File: config.mk
export PLATFORM = asap7
export DESIGN_NAME = ex_hilo
export DESIGN_NICKNAME = d
export VERILOG_FILES = /design/src/rtl/ex_hilo_pkg.sv /design/src/rtl/ex_hilo_mul64.sv /design/src/rtl/ex_hilo.sv
export SDC_FILE = /design/constraint.sdc
export NUM_CORES = 2
export LEC_CHECK = 0
export ABC_AREA = 1
export BUFFER_PORTS_ARGS = -buffer_cell BUFx2_ASAP7_75t_R
export CORE_MARGIN = 1.2
export CORE_UTILIZATION = 44
export CORNER = BC
export CTS_BUF_LIST = BUFx16f_ASAP7_75t_R
export DETAILED_ROUTE_END_ITERATION = 10
export PLACE_DENSITY = 0.69
export SLEW_MARGIN = 5
export SYNTH_ARGS = -nofsm -noshare
export SYNTH_HDL_FRONTEND = slang
export SYNTH_SLANG_ARGS = --single-unit
File: constraint.sdc
# times in ps, capacitances in fF
create_clock -name clk -period 1908 [get_ports clk]
set_clock_uncertainty 5 [all_clocks]
set_input_delay 95.4 -clock clk [delete_from_list [all_inputs] [get_ports clk]]
set_output_delay 95.4 -clock clk [all_outputs]
set_load 10 [all_outputs]
File: src/rtl/ex_hilo_pkg.sv
// Shared widths, ALU op/sel codes, constants and helpers for the execute stage.
package ex_hilo_pkg;

    localparam int DATA_W   = 32;
    localparam int ADDR_W   = 5;
    localparam int ALUOP_W  = 8;
    localparam int ALUSEL_W = 3;

    localparam logic              WRITEENABLE = 1'b1;
    localparam logic              RSTENABLE   = 1'b1;
    localparam logic [DATA_W-1:0] ZEROWORD    = '0;

    // Result classes
    localparam logic [ALUSEL_W-1:0] EXE_RES_NOP   = 3'b000;
    localparam logic [ALUSEL_W-1:0] EXE_RES_LOGIC = 3'b001;
    localparam logic [ALUSEL_W-1:0] EXE_RES_SHIFT = 3'b010;
    localparam logic [ALUSEL_W-1:0] EXE_RES_MOVE  = 3'b011;
    localparam logic [ALUSEL_W-1:0] EXE_RES_ARITH = 3'b100;

    // Operation codes
    localparam logic [ALUOP_W-1:0] EXE_NOP_OP   = 8'b0000_0000;
    localparam logic [ALUOP_W-1:0] EXE_AND_OP   = 8'b0010_0100;
    localparam logic [ALUOP_W-1:0] EXE_OR_OP    = 8'b0010_0101;
    localparam logic [ALUOP_W-1:0] EXE_XOR_OP   = 8'b0010_0110;
    localparam logic [ALUOP_W-1:0] EXE_NOR_OP   = 8'b0010_0111;
    localparam logic [ALUOP_W-1:0] EXE_SLL_OP   = 8'b0111_1100;
    localparam logic [ALUOP_W-1:0] EXE_SLLV_OP  = 8'b0000_0100;
    localparam logic [ALUOP_W-1:0] EXE_SRL_OP   = 8'b0000_0010;
    localparam logic [ALUOP_W-1:0] EXE_SRLV_OP  = 8'b0000_0110;
    localparam logic [ALUOP_W-1:0] EXE_SRA_OP   = 8'b0000_0011;
    localparam logic [ALUOP_W-1:0] EXE_SRAV_OP  = 8'b0000_0111;
    localparam logic [ALUOP_W-1:0] EXE_MOVZ_OP  = 8'b0000_1010;
    localparam logic [ALUOP_W-1:0] EXE_MOVN_OP  = 8'b0000_1011;
    localparam logic [ALUOP_W-1:0] EXE_MFHI_OP  = 8'b0001_0000;
    localparam logic [ALUOP_W-1:0] EXE_MTHI_OP  = 8'b0001_0001;
    localparam logic [ALUOP_W-1:0] EXE_MFLO_OP  = 8'b0001_0010;
    localparam logic [ALUOP_W-1:0] EXE_MTLO_OP  = 8'b0001_0011;
    localparam logic [ALUOP_W-1:0] EXE_SLT_OP   = 8'b0010_1010;
    localparam logic [ALUOP_W-1:0] EXE_SLTU_OP  = 8'b0010_1011;
    localparam logic [ALUOP_W-1:0] EXE_ADD_OP   = 8'b0010_0000;
    localparam logic [ALUOP_W-1:0] EXE_ADDU_OP  = 8'b0010_0001;
    localparam logic [ALUOP_W-1:0] EXE_SUB_OP   = 8'b0010_0010;
    localparam logic [ALUOP_W-1:0] EXE_SUBU_OP  = 8'b0010_0011;
    localparam logic [ALUOP_W-1:0] EXE_CLZ_OP   = 8'b1011_0000;
    localparam logic [ALUOP_W-1:0] EXE_CLO_OP   = 8'b1011_0001;
    localparam logic [ALUOP_W-1:0] EXE_MULT_OP  = 8'b0001_1000;
    localparam logic [ALUOP_W-1:0] EXE_MULTU_OP = 8'b0001_1001;
    localparam logic [ALUOP_W-1:0] EXE_MUL_OP   = 8'b1010_1001;
    localparam logic [ALUOP_W-1:0] EXE_MADD_OP  = 8'b1010_0110;
    localparam logic [ALUOP_W-1:0] EXE_MADDU_OP = 8'b1010_1000;
    localparam logic [ALUOP_W-1:0] EXE_MSUB_OP  = 8'b1010_1010;
    localparam logic [ALUOP_W-1:0] EXE_MSUBU_OP = 8'b1010_1011;

    // Multiply-accumulate state machine
    typedef enum logic [0:0] {
        EX_MAC_IDLE = 1'b0,
        EX_MAC_ACC  = 1'b1
    } mac_state_e;

    // Leading-zero count, 0..32 (all-zero input yields 32)
    function automatic logic [5:0] count_leading_zeros(input logic [DATA_W-1:0] v);
        logic [5:0] cnt;
        logic       found;
        cnt   = 6'd32;
        found = 1'b0;
        for (int i = DATA_W - 1; i >= 0; i--) begin
            if (!found && v[i]) begin
                cnt   = 6'(DATA_W - 1 - i);
                found = 1'b1;
            end
        end
        return cnt;
    endfunction

endpackage

File: src/rtl/ex_hilo_mul64.sv
// Combinational 32x32 -> 64 multiplier, signed or unsigned per i_signed.
// Operands are extended to 64 bits first; the low 64 bits of that product
// are the exact signed/unsigned result in both modes.
module ex_mul64
    import ex_hilo_pkg::*;
(
    input  logic [DATA_W-1:0]   i_a,
    input  logic [DATA_W-1:0]   i_b,
    input  logic                i_signed,
    output logic [2*DATA_W-1:0] o_prod
);

    logic [2*DATA_W-1:0] w_a_ext;
    logic [2*DATA_W-1:0] w_b_ext;

    assign w_a_ext[DATA_W-1:0] = i_a;
    assign w_b_ext[DATA_W-1:0] = i_b;

    // Upper half is the sign bit in signed mode, zero otherwise
    for (genvar gi = DATA_W; gi < 2 * DATA_W; gi++) begin : g_ext
        assign w_a_ext[gi] = i_signed & i_a[DATA_W-1];
        assign w_b_ext[gi] = i_signed & i_b[DATA_W-1];
    end

    assign o_prod = w_a_ext * w_b_ext;

endmodule

File: src/rtl/ex_hilo.sv
// Execute stage with HI/LO pair and 2-cycle multiply-accumulate.
// Optional build macro EX_OVF_CHECK_EN: signed overflow on ADD/SUB raises
// ovf_o and suppresses the register write; otherwise ovf_o is tied low.
module ex_hilo
    import ex_hilo_pkg::*;
(
    input  logic                clk,
    input  logic                rst,
    input  logic                stall_i,
    input  logic [ALUOP_W-1:0]  aluop_i,
    input  logic [ALUSEL_W-1:0] alusel_i,
    input  logic [DATA_W-1:0]   reg1_i,
    input  logic [DATA_W-1:0]   reg2_i,
    input  logic [ADDR_W-1:0]   wd_i,
    input  logic                wreg_i,
    output logic [ADDR_W-1:0]   wd_o,
    output logic                wreg_o,
    output logic [DATA_W-1:0]   wdata_o,
    output logic [DATA_W-1:0]   hi_o,
    output logic [DATA_W-1:0]   lo_o,
    output logic                ovf_o,
    output logic                stallreq
);

    mac_state_e            r_state;
    mac_state_e            w_state_next;
    logic [DATA_W-1:0]     r_hi;
    logic [DATA_W-1:0]     r_lo;
    logic [2*DATA_W-1:0]   r_temp;
    logic                  r_mac_sub;

    logic                  w_is_mac;
    logic                  w_mac_sub;
    logic                  w_mul_signed;
    logic [2*DATA_W-1:0]   w_prod;
    logic [2*DATA_W-1:0]   w_hilo_acc;
    logic [DATA_W-1:0]     w_sum;
    logic [DATA_W-1:0]     w_diff;
    logic [4:0]            w_shamt;
    logic [DATA_W-1:0]     w_result;
    logic                  w_ovf;
    logic                  w_stallreq;

    assign w_is_mac     = (aluop_i == EXE_MADD_OP) || (aluop_i == EXE_MADDU_OP) ||
                          (aluop_i == EXE_MSUB_OP) || (aluop_i == EXE_MSUBU_OP);
    assign w_mac_sub    = (aluop_i == EXE_MSUB_OP) || (aluop_i == EXE_MSUBU_OP);
    assign w_mul_signed = (aluop_i == EXE_MUL_OP)  || (aluop_i == EXE_MULT_OP) ||
                          (aluop_i == EXE_MADD_OP) || (aluop_i == EXE_MSUB_OP);

    ex_mul64 u_mul (
        .i_a      (reg1_i),
        .i_b      (reg2_i),
        .i_signed (w_mul_signed),
        .o_prod   (w_prod)
    );

    assign w_sum      = reg1_i + reg2_i;
    assign w_diff     = reg1_i - reg2_i;
    assign w_shamt    = reg1_i[4:0];
    // Direction is latched with the product so a stray op in ACC cannot flip it
    assign w_hilo_acc = r_mac_sub ? ({r_hi, r_lo} - r_temp) : ({r_hi, r_lo} + r_temp);

`ifdef EX_OVF_CHECK_EN
    assign w_ovf = ((aluop_i == EXE_ADD_OP) && (reg1_i[DATA_W-1] == reg2_i[DATA_W-1]) &&
                    (w_sum[DATA_W-1] != reg1_i[DATA_W-1])) ||
                   ((aluop_i == EXE_SUB_OP) && (reg1_i[DATA_W-1] != reg2_i[DATA_W-1]) &&
                    (w_diff[DATA_W-1] != reg1_i[DATA_W-1]));
`else
    assign w_ovf = 1'b0;
`endif

    // MAC next state; stallreq only in the cycle the product is captured
    always_comb begin
        w_state_next = r_state;
        w_stallreq   = 1'b0;
        case (r_state)
            EX_MAC_IDLE: begin
                if (w_is_mac && !stall_i) begin
                    w_state_next = EX_MAC_ACC;
                    w_stallreq   = 1'b1;
                end
            end
            EX_MAC_ACC: begin
                if (!stall_i) begin
                    w_state_next = EX_MAC_IDLE;
                end
            end
            default: w_state_next = EX_MAC_IDLE;
        endcase
    end

    // MAC state register
    always_ff @(posedge clk) begin
        if (rst) begin
            r_state <= EX_MAC_IDLE;
        end else begin
            r_state <= w_state_next;
        end
    end

    // HI/LO and product latch; everything frozen while stall_i is high
    always_ff @(posedge clk) begin
        if (rst) begin
            r_hi      <= ZEROWORD;
            r_lo      <= ZEROWORD;
            r_temp    <= '0;
            r_mac_sub <= 1'b0;
        end else if (!stall_i) begin
            if (r_state == EX_MAC_ACC) begin
                {r_hi, r_lo} <= w_hilo_acc;
            end else if (w_is_mac) begin
                r_temp    <= w_prod;
                r_mac_sub <= w_mac_sub;
            end else begin
                case (aluop_i)
                    EXE_MTHI_OP:  r_hi <= reg1_i;
                    EXE_MTLO_OP:  r_lo <= reg1_i;
                    EXE_MULT_OP,
                    EXE_MULTU_OP: {r_hi, r_lo} <= w_prod;
                    default: ;
                endcase
            end
        end
    end

    // Result select by class, then by operation within the class
    always_comb begin
        w_result = ZEROWORD;
        case (alusel_i)
            EXE_RES_LOGIC: begin
                case (aluop_i)
                    EXE_OR_OP:  w_result = reg1_i | reg2_i;
                    EXE_AND_OP: w_result = reg1_i & reg2_i;
                    EXE_XOR_OP: w_result = reg1_i ^ reg2_i;
                    EXE_NOR_OP: w_result = ~(reg1_i | reg2_i);
                    default:    w_result = ZEROWORD;
                endcase
            end
            EXE_RES_SHIFT: begin
                case (aluop_i)
                    EXE_SLL_OP, EXE_SLLV_OP: w_result = reg2_i << w_shamt;
                    EXE_SRL_OP, EXE_SRLV_OP: w_result = reg2_i >> w_shamt;
                    EXE_SRA_OP, EXE_SRAV_OP: w_result = $signed(reg2_i) >>> w_shamt;
                    default:                 w_result = ZEROWORD;
                endcase
            end
            EXE_RES_MOVE: begin
                case (aluop_i)
                    EXE_MFHI_OP:             w_result = r_hi;
                    EXE_MFLO_OP:             w_result = r_lo;
                    EXE_MOVN_OP, EXE_MOVZ_OP: w_result = reg1_i;
                    default:                 w_result = ZEROWORD;
                endcase
            end
            EXE_RES_ARITH: begin
                case (aluop_i)
                    EXE_ADD_OP, EXE_ADDU_OP: w_result = w_sum;
                    EXE_SUB_OP, EXE_SUBU_OP: w_result = w_diff;
                    EXE_SLT_OP:  w_result = {31'b0, $signed(reg1_i) < $signed(reg2_i)};
                    EXE_SLTU_OP: w_result = {31'b0, reg1_i < reg2_i};
                    EXE_CLZ_OP:  w_result = {26'b0, count_leading_zeros(reg1_i)};
                    EXE_CLO_OP:  w_result = {26'b0, count_leading_zeros(~reg1_i)};
                    EXE_MUL_OP:  w_result = w_prod[DATA_W-1:0];
                    default:     w_result = ZEROWORD;
                endcase
            end
            default: w_result = ZEROWORD;
        endcase
    end

    assign wd_o     = rst ? '0       : wd_i;
    assign wreg_o   = rst ? 1'b0     : (wreg_i & ~w_ovf);
    assign wdata_o  = rst ? ZEROWORD : w_result;
    assign ovf_o    = rst ? 1'b0     : w_ovf;
    assign stallreq = rst ? 1'b0     : w_stallreq;
    assign hi_o     = r_hi;
    assign lo_o     = r_lo;

endmodule
==> out/qor.txt <==
Final min period: 1174 ps
largest fanout on the critical path: 37
M2 usage: 28.96%
crit end category: flop
Root Buffer: BUFx16f
final setup fails: 0
CP Class: input port to flop
CP Data Required Time: 1942 ps
Die Footprint: 2226 µm²
hold_buf cts: 0
Non-Filler Instances: 8,991
Routed WL: 26,400 µm
DRT iter0 DRCs: 1,908
Inserted Clock Buffers: 25
I/O Buffers: 186
Worst Setup Start Kind: input port
max-cap viol count: 0
Total GRT Usage: 14.08%
HPWL after DPL: 21,480 µm
Yosys top cell area share: 23.67%
Slowest cell on crit path: AO22x1
CTS H-tree depth: 4
Max Slew Vio Count: 0
core area: 1992 µm²
first-pass GRT wire length: 38,660 µm
final net count: 9,680
clk buf depth: 3
dominant cell by count in the synthesized netlist: INVx1
CTS Sinks: 130
ys flop type: DFFHQNx1
Routed wire per std cell: 2.936 µm
initial core utilization: 44.29%
Die Wd: 47.18 µm
Post-synth top cells: INVx1, AND2x2, FAx1, AO21x1, XOR2x2
syn nets: 9,875
largest cells by area after synthesis: FAx1, AND2x2, INVx1
Peak Freq: 0.8515 GHz
setup repair after global routing missed its margin: no
R2R depth: 28
Synth Cell Area: 882.3 µm²
clock-pin slew on the worst setup and hold paths: 8 ps
worst path arrival time: 1208 ps
IO Pins: 188
vias in the first global route: 65,640
post-detailed-route count of antenna-violating nets: 0
Setup Total Neg Slack: 0 ps
DRT Pass-1 Iters: 6
worst hold start: lo_o[10]
Avg Cell Area, Syn: 0.1006 µm²
Post-CTS Resized: 0
Synth Register Bits: 130
Area Growth Syn to Fin: 0.6015%
Syn Inst Count: 8,768
vias after detailed routing: 70,440
drt drc: 0
Largest stage delay, worst path: 96 ps
largest net degree at the start of global routing: 70
Hold Crit Depth: 1
CTS tree: done
Async S/R FF share, synth: 0%
Diodes inserted: 0
status: finished clean
placed cell count: 8,959
R2R Path Start: r_temp[0]
fin crit share: 61.55%
Vias/cell: 7.834
Seq/Total Area, Yosys: 4.296%
leading area contributor after synthesis: FAx1
Cell Rows: 165
die height: 47.18 µm
postcts setup bufs: 0
M3 GRT Util: 28.78%
global route overflow: 0
Final Hold Viols: 0
worst rel slew slack: 12.26%
Worst Hold End: lo_o[10]
Hold WC Path Type: flop to flop
synth warn: 1
M4 layer usage reported by global route: 6.288%
R2R Path End: hi_o[26]
r2r setup slk: 1328 ps
share of post-route cells with drive strength above 1: 31.22%
gr busiest metal: M2
worst-margin pin slew: 280.8 ps
Cell variety after synth: 48
routability cong.: 0.7055
Worst-Skew Late Latency: 55 ps
-- metal layers --
layer | routed length, µm | vias to the layer above | share of wire (%)
M3 | 12720 | 6383 | 48
M6 | 96 | 4 | 0.36
M1 | - | 23750 | -
M4 | 4719 | 840 | 18
M7 | 22 | - | 0.083
M2 | 7386 | 39390 | 28
M5 | 1456 | 68 | 5.5
-- metrics by stage --
| step | setup WS, ps | instance area [µm²] | hold WS, ps | util (%) |
|---|---|---|---|---|
| 2_1_floorplan | 904.9 | 882.3 | 34.07 | - |
| 3_3_place_gp | 721.2 | 878.7 | 35.15 | 44.11 |
| 3_5_place_dp | 703.6 | 878.7 | 35.04 | 44.11 |
| 4_1_cts | 755.8 | 887.6 | 35.88 | 44.56 |
| 5_1_grt | 702.5 | 887.6 | 36.98 | 44.56 |
| 6_report | 733.6 | 887.6 | 35.64 | 44.56 |
-- cell type report --
cell class              instances  area (µm²)
inverters                    2348       103.1
well taps                     413       12.04
multi-input cells            5828       707.1
repair buffers                239       18.43
fillers                     10190        1104
flip-flops and latches        130       37.92
clock inverters                 5      0.2916
tie cells                       1     0.04374
clock buffers                  27       8.661
-- worst max-delay path by stage --
stage	startpoint	end	cells after the start
CTS	aluop_i[3]	hi_o[31]	42
detailed placement	aluop_i[3]	hi_o[31]	42
floorplan	reg1_i[2]	hi_o[21]	45
finish	aluop_i[3]	hi_o[31]	42
global placement	aluop_i[3]	hi_o[31]	42
global route	aluop_i[3]	hi_o[31]	42
-- cell usage in the layout (no fill, tap or decap), types with 22 or more instances in the layout --
| master | Yosys | layout |
|---|---|---|
| FAx1 | 1023 | 1023 |
| AOI22x1 | 22 | 22 |
| INVx1 | 2331 | 2326 |
| AND4x1 | 24 | 24 |
| XOR2x2 | 447 | 447 |
| AOI21x1 | 271 | 271 |
| BUFx16f | 0 | 27 |
| XNOR2x2 | 90 | 90 |
| BUFx3 | 5 | 49 |
| NAND2x1 | 316 | 316 |
| OAI21x1 | 174 | 174 |
| AO21x1 | 629 | 628 |
| BUFx2 | 446 | 186 |
| AO32x1 | 147 | 147 |
| AND2x2 | 1426 | 1426 |
| OA211x2 | 27 | 27 |
| NOR2x1 | 430 | 429 |
| OA21x2 | 301 | 301 |
| MAJx2 | 22 | 22 |
| AOI221x1 | 34 | 34 |
| INVx2 | 12 | 22 |
| OR2x2 | 42 | 42 |
| DFFHQNx1 | 130 | 129 |
| AO221x1 | 52 | 52 |
| AND3x1 | 212 | 212 |
-- sequential cells by signal, indices dropped and copies added (netlist names) --
signal,cells
lo_o,32
r_temp,64
r_state,1
r_mac_sub,1
hi_o,32
-- cells by family after synthesis --
group	share of synthesized area [%]
other	0.004957
buffers and inverters	15.57
AND/OR/NAND/NOR	25.69
AO/OA/AOI/OAI	20.57
flip-flops	4.296
adder cells (fa/ha/maj)	23.99
XOR/XNOR	9.880
-- worst max-delay path: cells and delay by family --
| family | cells | cell delay, ps |
|---|---|---|
| xor gates and xnor gates | 4 | 128 |
| adders and majority gates | 4 | 182 |
| buffers and inverters | 8 | 157 |
| and+or+nand+nor | 10 | 237 |
| AOI/OAI and AO/OA | 16 | 355 |
Power is left out: the tool's default activity adds up to more than one toggle a clock period on the data nets, which glitch-free logic cannot reach.
